**src/rtl/fht_control_param.sv**
```systemverilog
// Stage/address sequencer for an in-place radix-4 FHT over a 4-bank ping-pong memory.
// Generates direct/reflected read addresses, twiddle index, LAT-delayed write addresses and enables.
module fht_control_param #(
    parameter int A_BIT  = 8,
    parameter int LAT    = 4,
    parameter int ST_BIT = 4
) (
    input  logic              iCLK,
    input  logic              iRESET,
    input  logic              iSTART,
    input  logic              iSTALL,
    input  logic              iABORT,
    output logic [A_BIT-1:0]  oADDR_RD,
    output logic [A_BIT-1:0]  oADDR_RD_BIAS,
    output logic              oRD_VALID,
    output logic [A_BIT-1:0]  oADDR_COEF,
    output logic [A_BIT-1:0]  oADDR_WR,
    output logic [A_BIT-1:0]  oADDR_WR_BIAS,
    output logic              oWE_A,
    output logic              oWE_B,
    output logic              oSOURCE_DATA,
    output logic [ST_BIT-1:0] oSTAGE,
    output logic              oST_ZERO,
    output logic              oST_LAST,
    output logic              oRDY,
    output logic              oDONE
);

    localparam logic [1:0]        S_IDLE   = 2'd0;
    localparam logic [1:0]        S_READ   = 2'd1;
    localparam logic [1:0]        S_DRAIN  = 2'd2;
    localparam logic [A_BIT-1:0]  J_LAST   = '1;
    localparam logic [ST_BIT-1:0] ST_FINAL = ST_BIT'(A_BIT);
    localparam logic [3:0]        DRN_LAST = 4'(LAT - 1);

    logic [1:0]        state_q, state_nxt;
    logic [ST_BIT-1:0] stage_q, stage_nxt;
    logic [A_BIT-1:0]  j_q, j_nxt;
    logic [3:0]        drn_q, drn_nxt;
    logic [A_BIT-1:0]  bias_q, coef_q;
    logic              done_q, done_nxt;
    logic              abort_take;

    logic [A_BIT-1:0]  wr_j_p    [LAT];
    logic [A_BIT-1:0]  wr_bias_p [LAT];
    logic              vld_p     [LAT];
    logic              odd_p     [LAT];

    // Low s bits set: the span-2^s butterfly group mask (all ones at the last stage).
    function automatic logic [A_BIT-1:0] span_mask(input logic [ST_BIT-1:0] s);
        logic [A_BIT:0] one_hot;
        one_hot = (A_BIT+1)'(1) << s;
        return A_BIT'(one_hot - (A_BIT+1)'(1));
    endfunction

    // Hartley reflection inside the group; stage 0 degenerates to bias = j.
    function automatic logic [A_BIT-1:0] bias_of(input logic [A_BIT-1:0] j,
                                                 input logic [ST_BIT-1:0] s);
        logic [A_BIT-1:0] mask;
        logic [A_BIT-1:0] m;
        mask = span_mask(s);
        m    = j & mask;
        return (j & ~mask) | ((A_BIT'(0) - m) & mask);
    endfunction

    function automatic logic [A_BIT-1:0] coef_of(input logic [A_BIT-1:0] j,
                                                 input logic [ST_BIT-1:0] s);
        logic [A_BIT-1:0] m;
        m = j & span_mask(s);
        return m << (ST_FINAL - s);
    endfunction

    assign abort_take = iABORT && (state_q != S_IDLE);

    always_comb begin
        state_nxt = state_q;
        stage_nxt = stage_q;
        j_nxt     = j_q;
        drn_nxt   = drn_q;
        done_nxt  = 1'b0;
        case (state_q)
            S_IDLE: begin
                if (iSTART) begin
                    state_nxt = S_READ;
                    stage_nxt = '0;
                    j_nxt     = '0;
                end
            end
            S_READ: begin
                if (j_q == J_LAST) begin
                    state_nxt = S_DRAIN;
                    drn_nxt   = '0;
                end else begin
                    j_nxt = j_q + A_BIT'(1);
                end
            end
            S_DRAIN: begin
                if (drn_q == DRN_LAST) begin
                    if (stage_q == ST_FINAL) begin
                        state_nxt = S_IDLE;
                        done_nxt  = 1'b1;
                    end else begin
                        state_nxt = S_READ;
                        stage_nxt = stage_q + ST_BIT'(1);
                        j_nxt     = '0;
                    end
                end else begin
                    drn_nxt = drn_q + 4'd1;
                end
            end
            default: state_nxt = S_IDLE;
        endcase
    end

    // p0: read-side state, addresses registered from next-state values
    always_ff @(posedge iCLK) begin
        if (iRESET || abort_take) begin
            state_q <= S_IDLE;
            stage_q <= '0;
            j_q     <= '0;
            drn_q   <= '0;
            bias_q  <= '0;
            coef_q  <= '0;
            done_q  <= 1'b0;
        end else if (iSTALL) begin
            done_q  <= 1'b0;
        end else begin
            state_q <= state_nxt;
            stage_q <= stage_nxt;
            j_q     <= j_nxt;
            drn_q   <= drn_nxt;
            bias_q  <= bias_of(j_nxt, stage_nxt);
            coef_q  <= coef_of(j_nxt, stage_nxt);
            done_q  <= done_nxt;
        end
    end

    // p1..pLAT: write delay line; carries the read-time stage parity for bank routing
    always_ff @(posedge iCLK) begin
        if (iRESET || abort_take) begin
            for (int i = 0; i < LAT; i++) begin
                wr_j_p[i]    <= '0;
                wr_bias_p[i] <= '0;
                vld_p[i]     <= 1'b0;
                odd_p[i]     <= 1'b0;
            end
        end else if (!iSTALL) begin
            wr_j_p[0]    <= j_q;
            wr_bias_p[0] <= bias_q;
            vld_p[0]     <= (state_q == S_READ);
            odd_p[0]     <= stage_q[0];
            for (int i = 1; i < LAT; i++) begin
                wr_j_p[i]    <= wr_j_p[i-1];
                wr_bias_p[i] <= wr_bias_p[i-1];
                vld_p[i]     <= vld_p[i-1];
                odd_p[i]     <= odd_p[i-1];
            end
        end
    end

    assign oADDR_RD      = j_q;
    assign oADDR_RD_BIAS = bias_q;
    assign oADDR_COEF    = coef_q;
    assign oRD_VALID     = (state_q == S_READ) && !iSTALL;
    assign oADDR_WR      = wr_j_p[LAT-1];
    assign oADDR_WR_BIAS = wr_bias_p[LAT-1];
    assign oWE_B         = vld_p[LAT-1] && !odd_p[LAT-1] && !iSTALL;
    assign oWE_A         = vld_p[LAT-1] &&  odd_p[LAT-1] && !iSTALL;
    assign oSOURCE_DATA  = stage_q[0];
    assign oSTAGE        = stage_q;
    assign oST_ZERO      = (stage_q == '0);
    assign oST_LAST      = (stage_q == ST_FINAL);
    assign oRDY          = (state_q == S_IDLE);
    assign oDONE         = done_q;

endmodule

```
**config.mk**
```make
export PLATFORM = asap7
export DESIGN_NAME = fht_control_param
export DESIGN_NICKNAME = d
export VERILOG_FILES = /design/src/rtl/fht_control_param.sv
export SDC_FILE = /design/constraint.sdc
export NUM_CORES = 1
export LEC_CHECK = 0
export BUFFER_PORTS_ARGS = -buffer_cell BUFx2_ASAP7_75t_R
export CORE_ASPECT_RATIO = 2
export CORE_MARGIN = 2
export CORE_UTILIZATION = 50
export CORNER = TC
export CTS_CLUSTER_DIAMETER = 30
export CTS_CLUSTER_SIZE = 8
export DETAILED_ROUTE_END_ITERATION = 10
export GPL_ROUTABILITY_DRIVEN = 0
export PLACE_DENSITY = 0.7
export SLEW_MARGIN = 20
export SYNTH_ARGS = -nofsm -noshare
export SYNTH_HDL_FRONTEND = slang
export SYNTH_SLANG_ARGS = --single-unit
```
**constraint.sdc**
```tcl
# times in ps, capacitances in fF
create_clock -name iCLK -period 440 [get_ports iCLK]
set_input_delay 22 -clock iCLK [delete_from_list [all_inputs] [get_ports iCLK]]
set_output_delay 22 -clock iCLK [all_outputs]
set_load 3 [all_outputs]
```
**asap7_excerpts/config.mk**
```make
# From asap7/config.mk (excerpt)
# The design's config.mk overrides what is set with ?=.
export DONT_USE_CELLS          = *x1p*_ASAP7* *xp*_ASAP7*
export DONT_USE_CELLS          += SDF* ICG*
export PLACE_DENSITY ?= 0.60
export MIN_ROUTING_LAYER       ?= M2
export MIN_CLK_ROUTING_LAYER   ?= M4
export MAX_ROUTING_LAYER       ?= M7
```
**asap7_excerpts/tech.lef**
```lef
# From asap7/lef/asap7_tech_1x_201209.lef (excerpt)
LAYER M2
  TYPE ROUTING ;
  DIRECTION HORIZONTAL ;
  WIDTH 0.018 ;
  PITCH 0.045 0.036 ;
END M2
LAYER M3
  TYPE ROUTING ;
  DIRECTION VERTICAL ;
  PITCH 0.036 ;
  WIDTH 0.018 ;
END M3
LAYER M4
  TYPE ROUTING ;
  DIRECTION HORIZONTAL ;
  PITCH 0.048 ;
  WIDTH 0.024 ;
END M4
LAYER M5
  TYPE ROUTING ;
  DIRECTION VERTICAL ;
  PITCH 0.048 ;
  WIDTH 0.024 ;
END M5
LAYER M6
  TYPE ROUTING ;
  DIRECTION HORIZONTAL ;
  PITCH 0.064 ;
  WIDTH 0.032 ;
END M6
LAYER M7
  TYPE ROUTING ;
  DIRECTION VERTICAL ;
  PITCH 0.064 ;
  WIDTH 0.032 ;
  TYPE ROUTING ;
  DIRECTION VERTICAL ;
END M7
# From asap7/lef/asap7sc7p5t_28_R_1x_220121a.lef (excerpt)
SITE asap7sc7p5t
  CLASS CORE ;
  SIZE 0.054 BY 0.270 ;
END asap7sc7p5t
```
**asap7_excerpts/setRC.tcl**
```tcl
# From asap7/setRC.tcl (excerpt)
# Resistance in kohm and capacitance in fF, per um of wire. Final timing uses extracted values instead.
set_layer_rc -layer M2 -resistance 4.62311E-02 -capacitance 1.84542E-01
set_layer_rc -layer M3 -resistance 3.63251E-02 -capacitance 1.53955E-01
set_layer_rc -layer M4 -resistance 2.03083E-02 -capacitance 1.89434E-01
set_layer_rc -layer M5 -resistance 1.93005E-02 -capacitance 1.71593E-01
set_layer_rc -layer M6 -resistance 1.18619E-02 -capacitance 1.76146E-01
set_layer_rc -layer M7 -resistance 1.25311E-02 -capacitance 1.47030E-01
set_wire_rc -signal -resistance 3.23151E-02 -capacitance 1.73323E-01
set_wire_rc -clock -resistance 5.13971E-02 -capacitance 1.44549E-01
```
**asap7_excerpts/cells.lib**
```liberty
/* Excerpt of the cell library that the flow read, with its values unchanged. It holds, for a
   selection of cell families, the type with the most instances after synthesis of run 1. Some cells
   of the worst setup path after layout of run 1 are included. Some of that path's arcs have their
   delay table, with only the index points near the path's slews and loads. Of an arc's conditions,
   only those that set its delay on the path are kept. The other tables are samples, cut to their
   first index points. Units and nominal conditions, the same in each file, are given once.
   Everything else is left out. */
/* asap7/lib/NLDM/asap7sc7p5t_AO_RVT_TT_nldm_211120.lib.gz */
library (asap7sc7p5t_AO_RVT_TT_nldm_211120) {
  delay_model : table_lookup;
  capacitive_load_unit (1,ff);
  leakage_power_unit : "1pW";
  time_unit : "1ps";
  voltage_unit : "1V";
  nom_temperature : 25;
  nom_voltage : 0.7;
  operating_conditions (PVT_0P7V_25C) {
    process : 1;
    temperature : 25;
    voltage : 0.7;
  }
  lu_table_template (delay_template_7x7_x1) {
    variable_1 : input_net_transition;
    variable_2 : total_output_net_capacitance;
  }
  cell (AO22x1_ASAP7_75t_R) {
    area : 0.13122;
    pin (Y) {
      direction : output;
      function : "(A1 * A2) + (B1 * B2)";
      timing () {
        related_pin : "B2";
        timing_sense : positive_unate;
        timing_type : combinational;
        when : "(!A1 * A2 * B1)";
        cell_rise (delay_template_7x7_x1) {
          index_1 ("20, 40");
          index_2 ("5.76, 11.52, 23.04");
          values ( \
            "46.7221, 69.572, 115.023", \
            "52.0595, 74.9167, 120.384" \
          );
        }
      }
    }
    pin (A1) {
      direction : input;
      capacitance : 0.373286;
    }
    pin (A2) {
      direction : input;
      capacitance : 0.408576;
    }
    pin (B1) {
      direction : input;
      capacitance : 0.396932;
    }
    pin (B2) {
      direction : input;
      capacitance : 0.423442;
    }
  }
}
/* asap7/lib/NLDM/asap7sc7p5t_OA_RVT_TT_nldm_211120.lib.gz */
library (asap7sc7p5t_OA_RVT_TT_nldm_211120) {
  lu_table_template (delay_template_7x7_x1) {
    variable_1 : input_net_transition;
    variable_2 : total_output_net_capacitance;
  }
  cell (OA211x2_ASAP7_75t_R) {
    area : 0.11664;
    leakage_power () {
      value : 158.446;
    }
    pin (Y) {
      direction : output;
      function : "(A1 * B * C) + (A2 * B * C)";
    }
    pin (A1) {
      direction : input;
      capacitance : 0.488092;
    }
    pin (A2) {
      direction : input;
      capacitance : 0.516908;
    }
    pin (B) {
      direction : input;
      capacitance : 0.393812;
    }
    pin (C) {
      direction : input;
      capacitance : 0.404454;
    }
  }
  cell (OA21x2_ASAP7_75t_R) {
    area : 0.10206;
    pin (Y) {
      direction : output;
      function : "(A1 * B) + (A2 * B)";
      timing () {
        related_pin : "A1";
        timing_sense : positive_unate;
        timing_type : combinational;
        cell_fall (delay_template_7x7_x1) {
          index_1 ("40, 80, 160");
          index_2 ("1.44, 2.88");
          values ( \
            "32.2388, 35.7356", \
            "39.1001, 42.8197", \
            "49.133, 53.105" \
          );
        }
      }
    }
    pin (A1) {
      direction : input;
      capacitance : 0.554684;
    }
    pin (A2) {
      direction : input;
      capacitance : 0.584891;
    }
    pin (B) {
      direction : input;
      capacitance : 0.572654;
    }
  }
}
/* asap7/lib/NLDM/asap7sc7p5t_SEQ_RVT_TT_nldm_220123.lib */
library (asap7sc7p5t_SEQ_RVT_TT_nldm_220123) {
  lu_table_template (delay_template_7x7) {
    variable_1 : input_net_transition;
    variable_2 : total_output_net_capacitance;
  }
  power_lut_template (passive_power_template_7x1) {
    variable_1 : input_transition_time;
  }
  cell (DFFHQNx1_ASAP7_75t_R) {
    area : 0.2916;
    leakage_power () {
      value : 229.737;
    }
    pin (QN) {
      direction : output;
      function : "IQN";
      timing () {
        related_pin : "CLK";
        timing_sense : non_unate;
        timing_type : rising_edge;
        cell_fall (delay_template_7x7) {
          index_1 ("20, 40");
          index_2 ("2.88, 5.76, 11.52, 23.04");
          values ( \
            "63.9543, 76.3841, 97.0178, 135.181", \
            "69.5821, 82.014, 102.663, 140.816" \
          );
        }
      }
    }
    pin (CLK) {
      direction : input;
      capacitance : 0.474736;
      internal_power () {
        when : "(!D * !QN)";
        fall_power (passive_power_template_7x1) {
          index_1 ("5, 10");
          values ( \
            "0.573837, 0.570405" \
          );
        }
      }
    }
    pin (D) {
      direction : input;
      capacitance : 0.558822;
    }
    ff (IQN,IQNN) {
      clocked_on : "CLK";
      next_state : "!D";
    }
  }
}
/* asap7/lib/NLDM/asap7sc7p5t_SIMPLE_RVT_TT_nldm_211120.lib.gz */
library (asap7sc7p5t_SIMPLE_RVT_TT_nldm_211120) {
  lu_table_template (delay_template_7x7_x1) {
    variable_1 : input_net_transition;
    variable_2 : total_output_net_capacitance;
  }
  cell (NAND2x1_ASAP7_75t_R) {
    area : 0.08748;
    leakage_power () {
      value : 91.2355;
    }
    pin (Y) {
      direction : output;
      function : "(!A) + (!B)";
    }
    pin (A) {
      direction : input;
      capacitance : 0.990183;
    }
    pin (B) {
      direction : input;
      capacitance : 0.990331;
    }
  }
  cell (OR3x2_ASAP7_75t_R) {
    area : 0.10206;
    pin (Y) {
      direction : output;
      function : "(A) + (B) + (C)";
      timing () {
        related_pin : "C";
        timing_sense : positive_unate;
        timing_type : combinational;
        cell_fall (delay_template_7x7_x1) {
          index_1 ("5, 10, 20");
          index_2 ("1.44, 2.88, 5.76, 11.52");
          values ( \
            "35.0402, 39.1877, 45.799, 56.8547", \
            "36.1763, 40.3225, 46.9183, 57.9874", \
            "38.1917, 42.3487, 48.9779, 60.0371" \
          );
        }
      }
    }
    pin (A) {
      direction : input;
      capacitance : 0.59146;
    }
    pin (B) {
      direction : input;
      capacitance : 0.551112;
    }
    pin (C) {
      direction : input;
      capacitance : 0.58047;
    }
  }
  cell (OR4x1_ASAP7_75t_R) {
    area : 0.10206;
    pin (Y) {
      direction : output;
      function : "(A) + (B) + (C) + (D)";
      timing () {
        related_pin : "A";
        timing_sense : positive_unate;
        timing_type : combinational;
        cell_fall (delay_template_7x7_x1) {
          index_1 ("5, 10, 20");
          index_2 ("0.72, 1.44");
          values ( \
            "31.7586, 35.8419", \
            "32.5444, 36.6141", \
            "34.8746, 38.9533" \
          );
        }
      }
      timing () {
        related_pin : "C";
        timing_sense : positive_unate;
        timing_type : combinational;
        cell_fall (delay_template_7x7_x1) {
          index_1 ("40, 80");
          index_2 ("2.88, 5.76");
          values ( \
            "53.553, 64.5761", \
            "59.9944, 71.2785" \
          );
        }
      }
    }
    pin (A) {
      direction : input;
      capacitance : 0.596175;
    }
    pin (B) {
      direction : input;
      capacitance : 0.551855;
    }
    pin (C) {
      direction : input;
      capacitance : 0.547777;
    }
    pin (D) {
      direction : input;
      capacitance : 0.567232;
    }
  }
}
```
# The excerpt's cells in the synthesized netlist of run 1

Instances and area:

| cell type                     | number | total area (um^2) |
|---|---|---|
| DFFHQNx1                      | 102    | 29.743 |
| NAND2x1                       | 87     | 7.611 |
| OA211x2                       | 78     | 9.098 |
| OA21x2                        | 22     | 2.245 |
| AO22x1                        | 11     | 1.443 |
| OR4x1                         | 7      | 0.714 |
| OR3x2                         | 1      | 0.102 |
| types not in the excerpt (32) | 295    | 26.011 |
| all cells                     | 603    | 76.968 |

# Cell delays on the worst setup path of the routed design of run 1

Extracted parasitics: loads include the wires, and delays are computed at the effective capacitance, not at the whole load.

Kind: reg2reg
Clock arrival at the launching flip-flop: 68.1 ps

Arcs:

| cell type | timing arc | edges        | wire delay to the input (ps) | slew at the input (ps) | fanout | load capacitance (fF) | cell delay (ps) |
|---|---|---|---|---|---|---|---|
| DFFHQNx1  | CLK -> QN  | rise -> fall | 0.0                          | 32.2                   | 9      | 7.64                  | 86.2 |
| OR2x2     | A -> Y     | fall -> fall | 0.6                          | 67.9                   | 3      | 2.04                  | 38.1 |
| OR3x2     | C -> Y     | fall -> fall | 0.1                          | 14.8                   | 5      | 4.37                  | 44.5 |
| OAI21x1   | A2 -> Y    | fall -> rise | 0.5                          | 25.8                   | 2      | 1.68                  | 19.4 |
| AO22x1    | B2 -> Y    | rise -> rise | 0.1                          | 34.2                   | 10     | 9.79                  | 65.9 |
| AOI21x1   | A2 -> Y    | rise -> fall | 1.1                          | 94.5                   | 4      | 2.48                  | 27.5 |
| OR4x1     | C -> Y     | fall -> fall | 0.1                          | 44.4                   | 5      | 4.36                  | 59.6 |
| OA21x2    | A1 -> Y    | fall -> fall | 0.4                          | 40.8                   | 1      | 0.85                  | 30.9 |
| OR4x1     | A -> Y     | fall -> fall | 0.1                          | 9.8                    | 1      | 0.90                  | 33.5 |

Arrival time: 477.0 ps
Data required time: 504.0 ps
Path slack: 27.0 ps

==> results of run 1 <==
-- how the worst max path moves through the flow --
stage | from | cells past startpoint | endpoint
finish | oSTAGE[0] | 8 | oADDR_RD_BIAS[6]
global route | oSTAGE[0] | 8 | oADDR_RD_BIAS[6]
detailed placement | oSTAGE[0] | 8 | oADDR_RD_BIAS[6]
floorplan | oADDR_RD[3] | 9 | oADDR_COEF[5]
CTS | oSTAGE[0] | 8 | oADDR_RD_BIAS[6]
global placement | oSTAGE[0] | 8 | oADDR_COEF[4]
-- layer usage --
layer	routed length [microns]	track usage [%]	up-vias
M7	0	0	-
M6	0	0	0
M5	66	2.51	0
M4	110	1.87	69
M3	897	15.9	309
M2	505	12.3	2864
M1	-	-	2142
-- critical path, stage by stage (launching register included) --
cell and delay, ps:
DFFHQNx1 86, OR2x2 38, OR3x2 44, OAI21x1 19, AO22x1 66, AOI21x1 28, OR4x1 60, OA21x2 31
OR4x1 34
-- report_power, final --
group	internal, mW	switching [mW]
clock network	0.0684	0.102
logic	0.0362	0.0497
registers	0.289	0.00875
total	0.393	0.161
-- cells in the final DEF (no fill, tap or decap), types with 2 or more instances in the layout --
master	count
OR3x1	18
BUFx2	56
NOR3x1	2
OR4x1	7
OA211x2	78
AO31x2	3
OR2x2	4
AND3x1	11
BUFx3	11
OA21x2	22
NAND2x1	87
INVx3	2
INVx5	3
AO33x2	3
AO22x1	11
AND2x2	21
OR5x1	2
AOI22x1	5
AND4x1	7
DFFHQNx1	102
AO221x1	5
OAI22x1	2
INVx1	76
AO32x1	14
XNOR2x2	7
AO21x1	19
OA31x2	4
NOR2x1	7
BUFx4	9
AO21x2	3
AOI21x1	7
OAI21x1	10
AND5x1	3
-- registers in the layout, summed over array words and instances (netlist names) --
name / count
wr_bias_p: 29
oADDR_RD_BIAS: 7
odd_p: 4
state_q: 2
vld_p: 4
oADDR_RD: 8
wr_j_p: 31
oDONE: 1
oADDR_COEF: 8
oSTAGE: 4
drn_q: 4
-- layout make-up --
type	count	area [sq um]	area share, %
clock buffer	10	1.36	1.62
clock inverter	5	0.802	0.959
multi-input combinational	367	39.3	47.0
tap	128	3.73	4.46
sequential	102	29.7	35.6
timing repair buffer	68	5.19	6.20
inverter	79	3.53	4.22
-- per-stage QoR --
stage	hold WS, ps	power, mW	util (%)	setup slack [ps]	cell area (sq um)
finish	7.39	0.554	55.7	27.0	83.7
global route	1.62	0.569	55.7	19.1	83.7
CTS	2.44	0.557	55.7	33.4	83.7
detailed placement	58.6	0.395	54.3	38.7	81.5
global placement	58.2	0.394	54.3	44.4	81.5
floorplan	49.3	0.385	-	78.5	77.0
-- cell families (layout without fill, tap and decap cells) --
family,count (synthesis),count (layout)
and+or+nand+nor,171,171
DFF,102,102
buffers and inverters,134,162
AOI/OAI and AO/OA,188,188
xor gates and xnor gates,8,8
==> run summary, run 1 <==
Status = finished, final reports clean
Adder-Cell Fraction of Synth Area = 0%
Largest family of logic cells by synthesized area = compound AO/OA/AOI/OAI gates
Initial Utilization = 51.2%
Synth async-reset ratio = 0%
Nets = 632
Fraction of final layout cells sized beyond drive strength 1 = 37.1%
Post-route ant nets = 0
XOR/XNOR share of the synthesized area = 1.67%
Tightest Pin Transition = 186 ps
Clk_skew = 5.09 ps
Hold endpoint = oADDR_COEF[4]
Beginning of the worst register-to-register path = oSTAGE[0]
CTS Buffer Depth = 2
Wire length per cell = 2.08 microns
Syn nets = 608
Seq/Total Area, Yosys = 38.6%
Post-synth cell types = 39
H-tree levels = 3
Largest net degree at the start of global routing = 73
Via Count = 5,384
Non-Filler Instances = 759
Setup_tns = 0 ps
Max Slew Vio Count = 0
Final setup viols = 0
Worst VDD drop = 2.12 mV
Max_cap viols = 0
CP Class = register to register
Cts bufs inserted = 9
Simple-gate area share of the yosys netlist = 20.2%
FF-to-FF End = oADDR_RD_BIAS[6]
Syn Std Cell Area = 77.0 sq um
Worst-path clk slew = 33 ps
# clock sinks = 102
Cell taking the most area after synthesis = DFFHQNx1
Relative slew slack = 42.0%
Io pins = 57
Ys flop type = DFFHQNx1
Synthesized instance count = 603
Hold Path Origin = iSTALL
Antenna Cells = 0
Vias in the first global route = 4,936
Fill cells = 814
Post-CTS Setup Inserts = 0
RSZ-0062 raised after global routing = no
Critical Path RT = 504 ps
# hold bufs at CTS = 0
# rows = 64
Max Fanout on Critical Path = 10
Total die area = 275 sq um
Port buffer count = 56
TritonCTS clock tree = built
Commonest cells in the netlist = DFFHQNx1 (102), NAND2x1 (87), OA211x2 (78), INVx1 (77), BUFx2 (45)
First-pass GRT wire length = 2.44 mm
Flop2flop setup slack = 27 ps
WHS Path Cells = 2
Largest cells by area after synthesis = DFFHQNx1 (39%), OA211x2 (12%), NAND2x1 (9.9%)
P&R area growth vs syn = 8.69%
Top cell type's share of synthesized area = 38.6%
DRC = 0
Worst Reg-to-Reg Cells = 8
Synthesis Warnings = 1
Worst-Skew Late Latency = 68 ps
P_leak = 75.2 nW
DR vias/cell = 7.09
Post-placement cell count = 744
Fin crit share = 93.9%
Root Driver = BUFx4
Mapped Avg Cell Area = 0.128 sq um
Initial DRC Count = 201
Final wirelength = 1.58 mm
Total Routing Usage GR = 6.80%
Max Freq = 2420 MHz
Die width = 12.8 microns
PwrDens = 6620 nW/um^2
Crit path DAT = 477 ps
Hold Violations, Final = 0
CTS resizes = 0
Minimum clock period = 413 ps
Core area = 150 sq um
Global route overflow = 0
DR pass1 iterations = 6
Die Height = 21.5 microns
Seq cells post-synth = 102
Detailed Place HPWL = 1.19 mm
Top-count cell post-synth = DFFHQNx1
Hold WC Path Type = input pin to register
Compound-Gate Fraction of Synth Area = 29.2%
Critical Path End Type = register
Startpoint Class = register
No activity file was read; power rests on OpenSTA's default activity.
==> inputs of run 2 (changes only) <==
--- a/config.mk
+++ b/config.mk
@@ -6,12 +6,11 @@
 export NUM_CORES = 1
 export LEC_CHECK = 0
 export BUFFER_PORTS_ARGS = -buffer_cell BUFx2_ASAP7_75t_R
-export CORE_ASPECT_RATIO = 2
+export CORE_ASPECT_RATIO = 0.5
 export CORE_MARGIN = 2
 export CORE_UTILIZATION = 50
 export CORNER = TC
 export CTS_CLUSTER_DIAMETER = 30
-export CTS_CLUSTER_SIZE = 8
 export DETAILED_ROUTE_END_ITERATION = 10
 export GPL_ROUTABILITY_DRIVEN = 0
 export PLACE_DENSITY = 0.7
==> run 2 against run 1 <==
  * Critical path type unchanged
  * Flip-flop and latch count unchanged
  * Worst setup slack got worse by 1.7 ps
  * Maximum frequency decreased by 0.42%
  * Cell count decreased by 9.0%
  * Worst hold slack got worse by 1.2 ps
  * Via count increased by 0.19%
  * Clock power about the same
  * First-iteration DRC count increased by 0.50%
  * Register-to-register slack got worse by 2 ps
==> run summary, run 2 (same netlist as run 1, synthesis figures left out) <==
Status = finished, final reports clean (unchanged)
Total power draw = 0.551 mW (was 0.554 mW)
PwrDens = 6730 nW/um^2 (was 6620 nW/um^2)
Largest net degree at the start of global routing = 68 (was 73)
DRC = 0 (unchanged)
M4 WL post-DR = 156 microns (was 110 microns)
Die Height = 12.8 microns (was 21.5 microns)
Worst VDD drop = 2.01 mV (was 2.12 mV)
Max Freq = 2410 MHz (was 2420 MHz)
Worst-Skew Late Latency = 68 ps (about the same)
Post-CTS Setup Inserts = 0 (unchanged)
Nets = 630 (was 632)
Crit path DAT = 479 ps (was 477 ps)
Slowest Stage Delay on Critical Path = 83 ps (was 86 ps)
Total Routing Usage GR = 6.37% (was 6.80%)
Biggest regs = wr_j_p x31, wr_bias_p x29 (unchanged)
Cts bufs inserted = 9 (unchanged)
Initial DRC Count = 202 (was 201)
Most frequent cells in the layout = DFFHQNx1 (102), NAND2x1 (87), OA211x2 (78), INVx1 (76), BUFx2 (56) (unchanged)
Hold WC Path Type = input pin to register (unchanged)
# clock sinks = 102 (unchanged)
# hold bufs at CTS = 0 (unchanged)
Port buffer count = 56 (unchanged)
Fin crit share = 94.3% (was 93.9%)
Core area = 146 sq um (was 150 sq um)
Hold Path Origin = iSTALL (unchanged)
Post-route ant nets = 0 (unchanged)
CTS Buffer Depth = 2 (unchanged)
Largest Register = wr_j_p (unchanged)
Non-Filler Instances = 691 (was 759)
Global route overflow = 0 (unchanged)
Max reg flops = 31 (unchanged)
Worst-path clk slew = 34 ps (was 33 ps)
Max_cap viols = 0 (unchanged)
Io pins = 57 (unchanged)
Root Driver = BUFx4 (unchanged)
P&R area growth vs syn = 6.46% (was 8.69%)
Wire length per cell = 2.12 microns (was 2.08 microns)
Fraction of final layout cells sized beyond drive strength 1 = 36.9% (was 37.1%)
Tightest Pin Transition = 190 ps (was 186 ps)
Most common cell on crit path = OR4x1 (unchanged)
Setup WS pre-CTS = 37.3 ps (was 38.7 ps)
Initial Utilization = 52.7% (was 51.2%)
CP startpoint = oSTAGE[1] (was oSTAGE[0])
Via Count = 5,394 (was 5,384)
CTS resizes = 0 (unchanged)
DR pass1 iterations = 4 (was 6)
Slowest stage cell, crit path = DFFHQNx1 (unchanged)
H-tree levels = 3 (unchanged)
Die width = 21.5 microns (was 12.8 microns)
Total die area = 275 sq um (unchanged)
Detailed Place HPWL = 1.06 mm (was 1.19 mm)
Minimum clock period = 415 ps (was 413 ps)
RSZ-0062 raised after global routing = no (unchanged)
Final wirelength = 1.47 mm (was 1.58 mm)
Critical Path End Type = register (unchanged)
Beginning of the worst register-to-register path = oSTAGE[1] (was oSTAGE[0])
P_leak = 74.9 nW (was 75.2 nW)
Max Fanout on Critical Path = 10 (unchanged)
DR vias/cell = 7.81 (was 7.09)
Final core utilization = 56.1% (was 55.7%)
Final setup viols = 0 (unchanged)
First-pass GRT wire length = 2.35 mm (was 2.44 mm)
Relative slew slack = 40.6% (was 42.0%)
CP cell instances = OR2x2, OR3x2, OAI21x1, AO22x1, AOI21x1, OR4x1, OA21x2, OR4x1 (unchanged)
TritonCTS clock tree = built (unchanged)
Leading cell type in the layout, fill and taps excluded = DFFHQNx1 (unchanged)
Startpoint Class = register (unchanged)
# rows = 31 (was 64)
Wl on M2 = 617 microns (was 505 microns)
Critical Path RT = 504 ps (about the same)
Vias in the first global route = 4,531 (was 4,936)
Clk_skew = 5.72 ps (was 5.09 ps)
Setup_tns = 0 ps (unchanged)
Post-placement cell count = 676 (was 744)
Hold Violations, Final = 0 (unchanged)
DR WL M3 = 667 microns (was 897 microns)
Final worst slack = 25.3 ps (was 27.0 ps)
CP Class = register to register (unchanged)
Antenna Cells = 0 (unchanged)
Max Slew Vio Count = 0 (unchanged)
## run 2: cell count changes in the layout (fill, tap and decap cells not counted)
cell / change
INVx6: +1
INVx5: -2
BUFx3: -2
CKINVDCx6p67: -1
CKINVDCx5p33: +3
INVx8: -1
## run 2: final timing paths
check | cells after the start | endpoint | slack, ps
worst max-delay path | 8 | oADDR_RD_BIAS[6] | 25
worst min-delay path | 2 | oADDR_COEF[4] | 6
worst max register to register | 8 | oADDR_RD_BIAS[6] | 25
worst min register to register | 1 | oADDR_RD_BIAS[2] | 58
## run 2: worst max-delay path: cells and delay by family (launching register included)
kind / cells / cell delay (ps)
AO/OA/AOI/OAI: 4 / 146
flip-flops: 1 / 83
AND/OR/NAND/NOR: 4 / 177
## run 2: final cells by class
cell class | instances | area [sq um]
Multi-Input combinational cell | 367 | 39.3
Sequential cell | 102 | 29.7
Timing Repair Buffer | 66 | 5.02
Tap cell | 62 | 1.81
Inverter | 79 | 3.53
Clock buffer | 10 | 1.36
Clock inverter | 5 | 1.18
Fill cell | 763 | 64.0
## run 2: power by group
part           internal (mW)  switching [mW]
clock                 0.0680           0.101
combinational         0.0356          0.0489
sequential             0.289         0.00901
## run 2: through the flow
stage,hold WS [ps],area (sq um)
2_1_floorplan,49.3,77.0
3_3_place_gp,58.4,79.4
3_5_place_dp,59.0,79.4
4_1_cts,6.31,81.9
5_1_grt,7.16,81.9
6_report,6.21,81.9
## run 2: metal layers
metal	vias up	share of wire (%)	track usage, %
M4	45	11	2.33
M1	2138	-	-
M6	0	0	0
M2	2888	42	16.2
M7	-	0	0
M5	0	1.7	0.932
M3	323	45	11.5
==> inputs of run 3 (changes only) <==
--- a/config.mk
+++ b/config.mk
@@ -13,6 +13,7 @@
 export CTS_CLUSTER_DIAMETER = 30
 export DETAILED_ROUTE_END_ITERATION = 10
 export GPL_ROUTABILITY_DRIVEN = 0
+export MAX_ROUTING_LAYER = M5
 export PLACE_DENSITY = 0.7
 export SLEW_MARGIN = 20
 export SYNTH_ARGS = -nofsm -noshare
==> run 3 against run 2 <==
  * Non-clock buffer count unchanged
  * Wire length rose by 2.0%
  * Die area unchanged
  * Core utilization is 0.19 points higher
  * Critical path type unchanged
  * Critical endpoint unchanged
  * Highest routed layer unchanged
==> run summary, run 3 (same netlist as run 1, synthesis figures left out) <==
P&R area growth vs syn = 6.82% (was 6.46%)
Flop2flop setup slack = 23 ps (was 25 ps)
Setup_tns = 0 ps (unchanged)
P_leak = 75.4 nW (was 74.9 nW)
M4 WL post-DR = 154 microns (was 156 microns)
# clock sinks = 102 (unchanged)
PwrDens = 6890 nW/um^2 (was 6730 nW/um^2)
Io pins = 57 (unchanged)
Max_cap viols = 0 (unchanged)
Post-route ant nets = 0 (unchanged)
Total power draw = 0.566 mW (was 0.551 mW)
Post-CTS Setup Inserts = 0 (unchanged)
Max reg flops = 31 (unchanged)
DRC = 0 (unchanged)
Beginning of the worst register-to-register path = oSTAGE[1] (unchanged)
Tightest Pin Transition = 195 ps (was 190 ps)
Root Driver = BUFx4 (unchanged)
Wl on M2 = 632 microns (was 617 microns)
DR WL M3 = 675 microns (was 667 microns)
Clock Power Share = 32.5% (was 30.7%)
Total Routing Usage GR = 8.48% (was 6.37%)
Die width = 21.5 microns (unchanged)
Leading cell type in the layout, fill and taps excluded = DFFHQNx1 (unchanged)
Hold endpoint = oADDR_COEF[4] (unchanged)
Comb pwr share = 15.0% (was 15.3%)
H-tree levels = 3 (unchanged)
Largest net degree at the start of global routing = 68 (unchanged)
Global route overflow = 0 (unchanged)
Hold Violations, Final = 0 (unchanged)
Total die area = 275 sq um (unchanged)
Crit path DAT = 481 ps (was 479 ps)
Status = finished, final reports clean (unchanged)
Max Freq = 2400 MHz (was 2410 MHz)
Max Fanout on Critical Path = 10 (unchanged)
First-pass GRT wire length = 2.38 mm (was 2.35 mm)
Psw = 0.164 mW (was 0.159 mW)
DR pass1 iterations = 4 (unchanged)
Fin crit share = 94.7% (was 94.3%)
CP Class = register to register (unchanged)
TritonCTS clock tree = built (unchanged)
# hold bufs at CTS = 0 (unchanged)
P_int = 0.403 mW (was 0.392 mW)
Worst Reg-to-Reg Cells = 8 (unchanged)
Slowest Stage Delay on Critical Path = 83 ps (about the same)
Worst-path clk slew = 33 ps (was 34 ps)
Core area = 146 sq um (unchanged)
Switching part of the total = 28.9% (was 28.8%)
DR vias/cell = 7.95 (was 7.81)
Slowest stage cell, crit path = DFFHQNx1 (unchanged)
Biggest regs = wr_j_p x31, wr_bias_p x29 (unchanged)
Sequential fraction of design power = 52.6% (was 54.0%)
Die Height = 12.8 microns (unchanged)
Worst VDD drop = 1.91 mV (was 2.01 mV)
CTS Buffer Depth = 2 (unchanged)
Most common cell on crit path = OR4x1 (unchanged)
CP cell instances = OR2x2, OR3x2, OAI21x1, AO22x1, AOI21x1, OR4x1, OA21x2, OR4x1 (unchanged)
Initial Utilization = 52.7% (unchanged)
Antenna Cells = 0 (unchanged)
Worst-Skew Late Latency = 69 ps (was 68 ps)
Detailed Place HPWL = 1.08 mm (was 1.06 mm)
Cts bufs inserted = 9 (unchanged)
Nets = 630 (unchanged)
Via Count = 5,503 (was 5,394)
Final core utilization = 56.3% (was 56.1%)
# rows = 31 (unchanged)
RSZ-0062 raised after global routing = no (unchanged)
Fraction of final layout cells sized beyond drive strength 1 = 37.0% (was 36.9%)
Final setup viols = 0 (unchanged)
Minimum clock period = 417 ps (was 415 ps)
Hold Path Origin = iSTALL (unchanged)
Clk_skew = 6.01 ps (was 5.72 ps)
CTS resizes = 0 (unchanged)
Initial DRC Count = 165 (was 202)
WHS Path Cells = 2 (unchanged)
Vias in the first global route = 4,718 (was 4,531)
Critical Path RT = 505 ps (was 504 ps)
Hold WC Path Type = input pin to register (unchanged)
Max Slew Vio Count = 0 (unchanged)
Final wirelength = 1.50 mm (was 1.47 mm)
Critical Path End Type = register (unchanged)
FF-to-FF End = oADDR_RD_BIAS[6] (unchanged)
Relative slew slack = 39.1% (was 40.6%)
Most frequent cells in the layout = DFFHQNx1 (102), NAND2x1 (87), OA211x2 (78), INVx1 (76), BUFx2 (56) (unchanged)
Startpoint Class = register (unchanged)
Largest Register = wr_j_p (unchanged)
Wire length per cell = 2.16 microns (was 2.12 microns)
Port buffer count = 56 (unchanged)
[run 3: critical path, delay by kind of cell, from the launching register on]
| kind | cells | cell delay (ps) |
|---|---|---|
| simple gates | 4 | 179 |
| flops | 1 | 83 |
| compound gates | 4 | 146 |
[run 3: worst max-delay path by stage]
stage,startpoint,endpoint,slack (ps)
3_5_place_dp,oSTAGE[1],oADDR_COEF[4],35
6_report,oSTAGE[1],oADDR_RD_BIAS[6],23
3_3_place_gp,oSTAGE[1],oADDR_COEF[4],42
4_1_cts,oSTAGE[1],oADDR_RD_BIAS[6],28
5_1_grt,oSTAGE[1],oADDR_RD_BIAS[6],17
2_1_floorplan,oADDR_RD[3],oADDR_COEF[5],78
[run 3: area by class of cell]
type                            count  area (sq um)
Fill cell                         786          63.8
Multi-Input combinational cell    367          39.3
Clock inverter                      5          1.25
Inverter                           79          3.53
Sequential cell                   102          29.7
Tap cell                           62          1.81
Timing Repair Buffer               66          5.02
Clock buffer                       11          1.56
[run 3: layer usage]
layer / share of wire (%) / up-vias / GRT usage, %
M1: - / 2139 / -
M2: 42 / 2995 / 16.1
M3: 45 / 323 / 11.8
M4: 10 / 46 / 2.63
M5: 2.3 / 0 / 1.17
M6: 0 / 0 / -
M7: 0 / - / -
[run 3: per-stage QoR]
step	hold WS (ps)	worst slack [ps]	cells	cell area, sq um
detailed placement	60.5	35.3	676	79.4
finish	7.12	23.2	692	82.2
CTS	4.72	28.2	692	82.2
floorplan	49.3	78.5	603	77.0
global placement	58.4	41.7	676	79.4
global route	4.65	16.8	692	82.2
[run 3: power groups by stage]
stage	clock network (mW)	logic, mW	registers, mW
2_1_floorplan	0	0.0775	0.307
3_3_place_gp	0	0.0843	0.310
3_5_place_dp	0	0.0847	0.310
4_1_cts	0.187	0.0849	0.298
5_1_grt	0.196	0.0894	0.298
6_report	0.184	0.0847	0.298
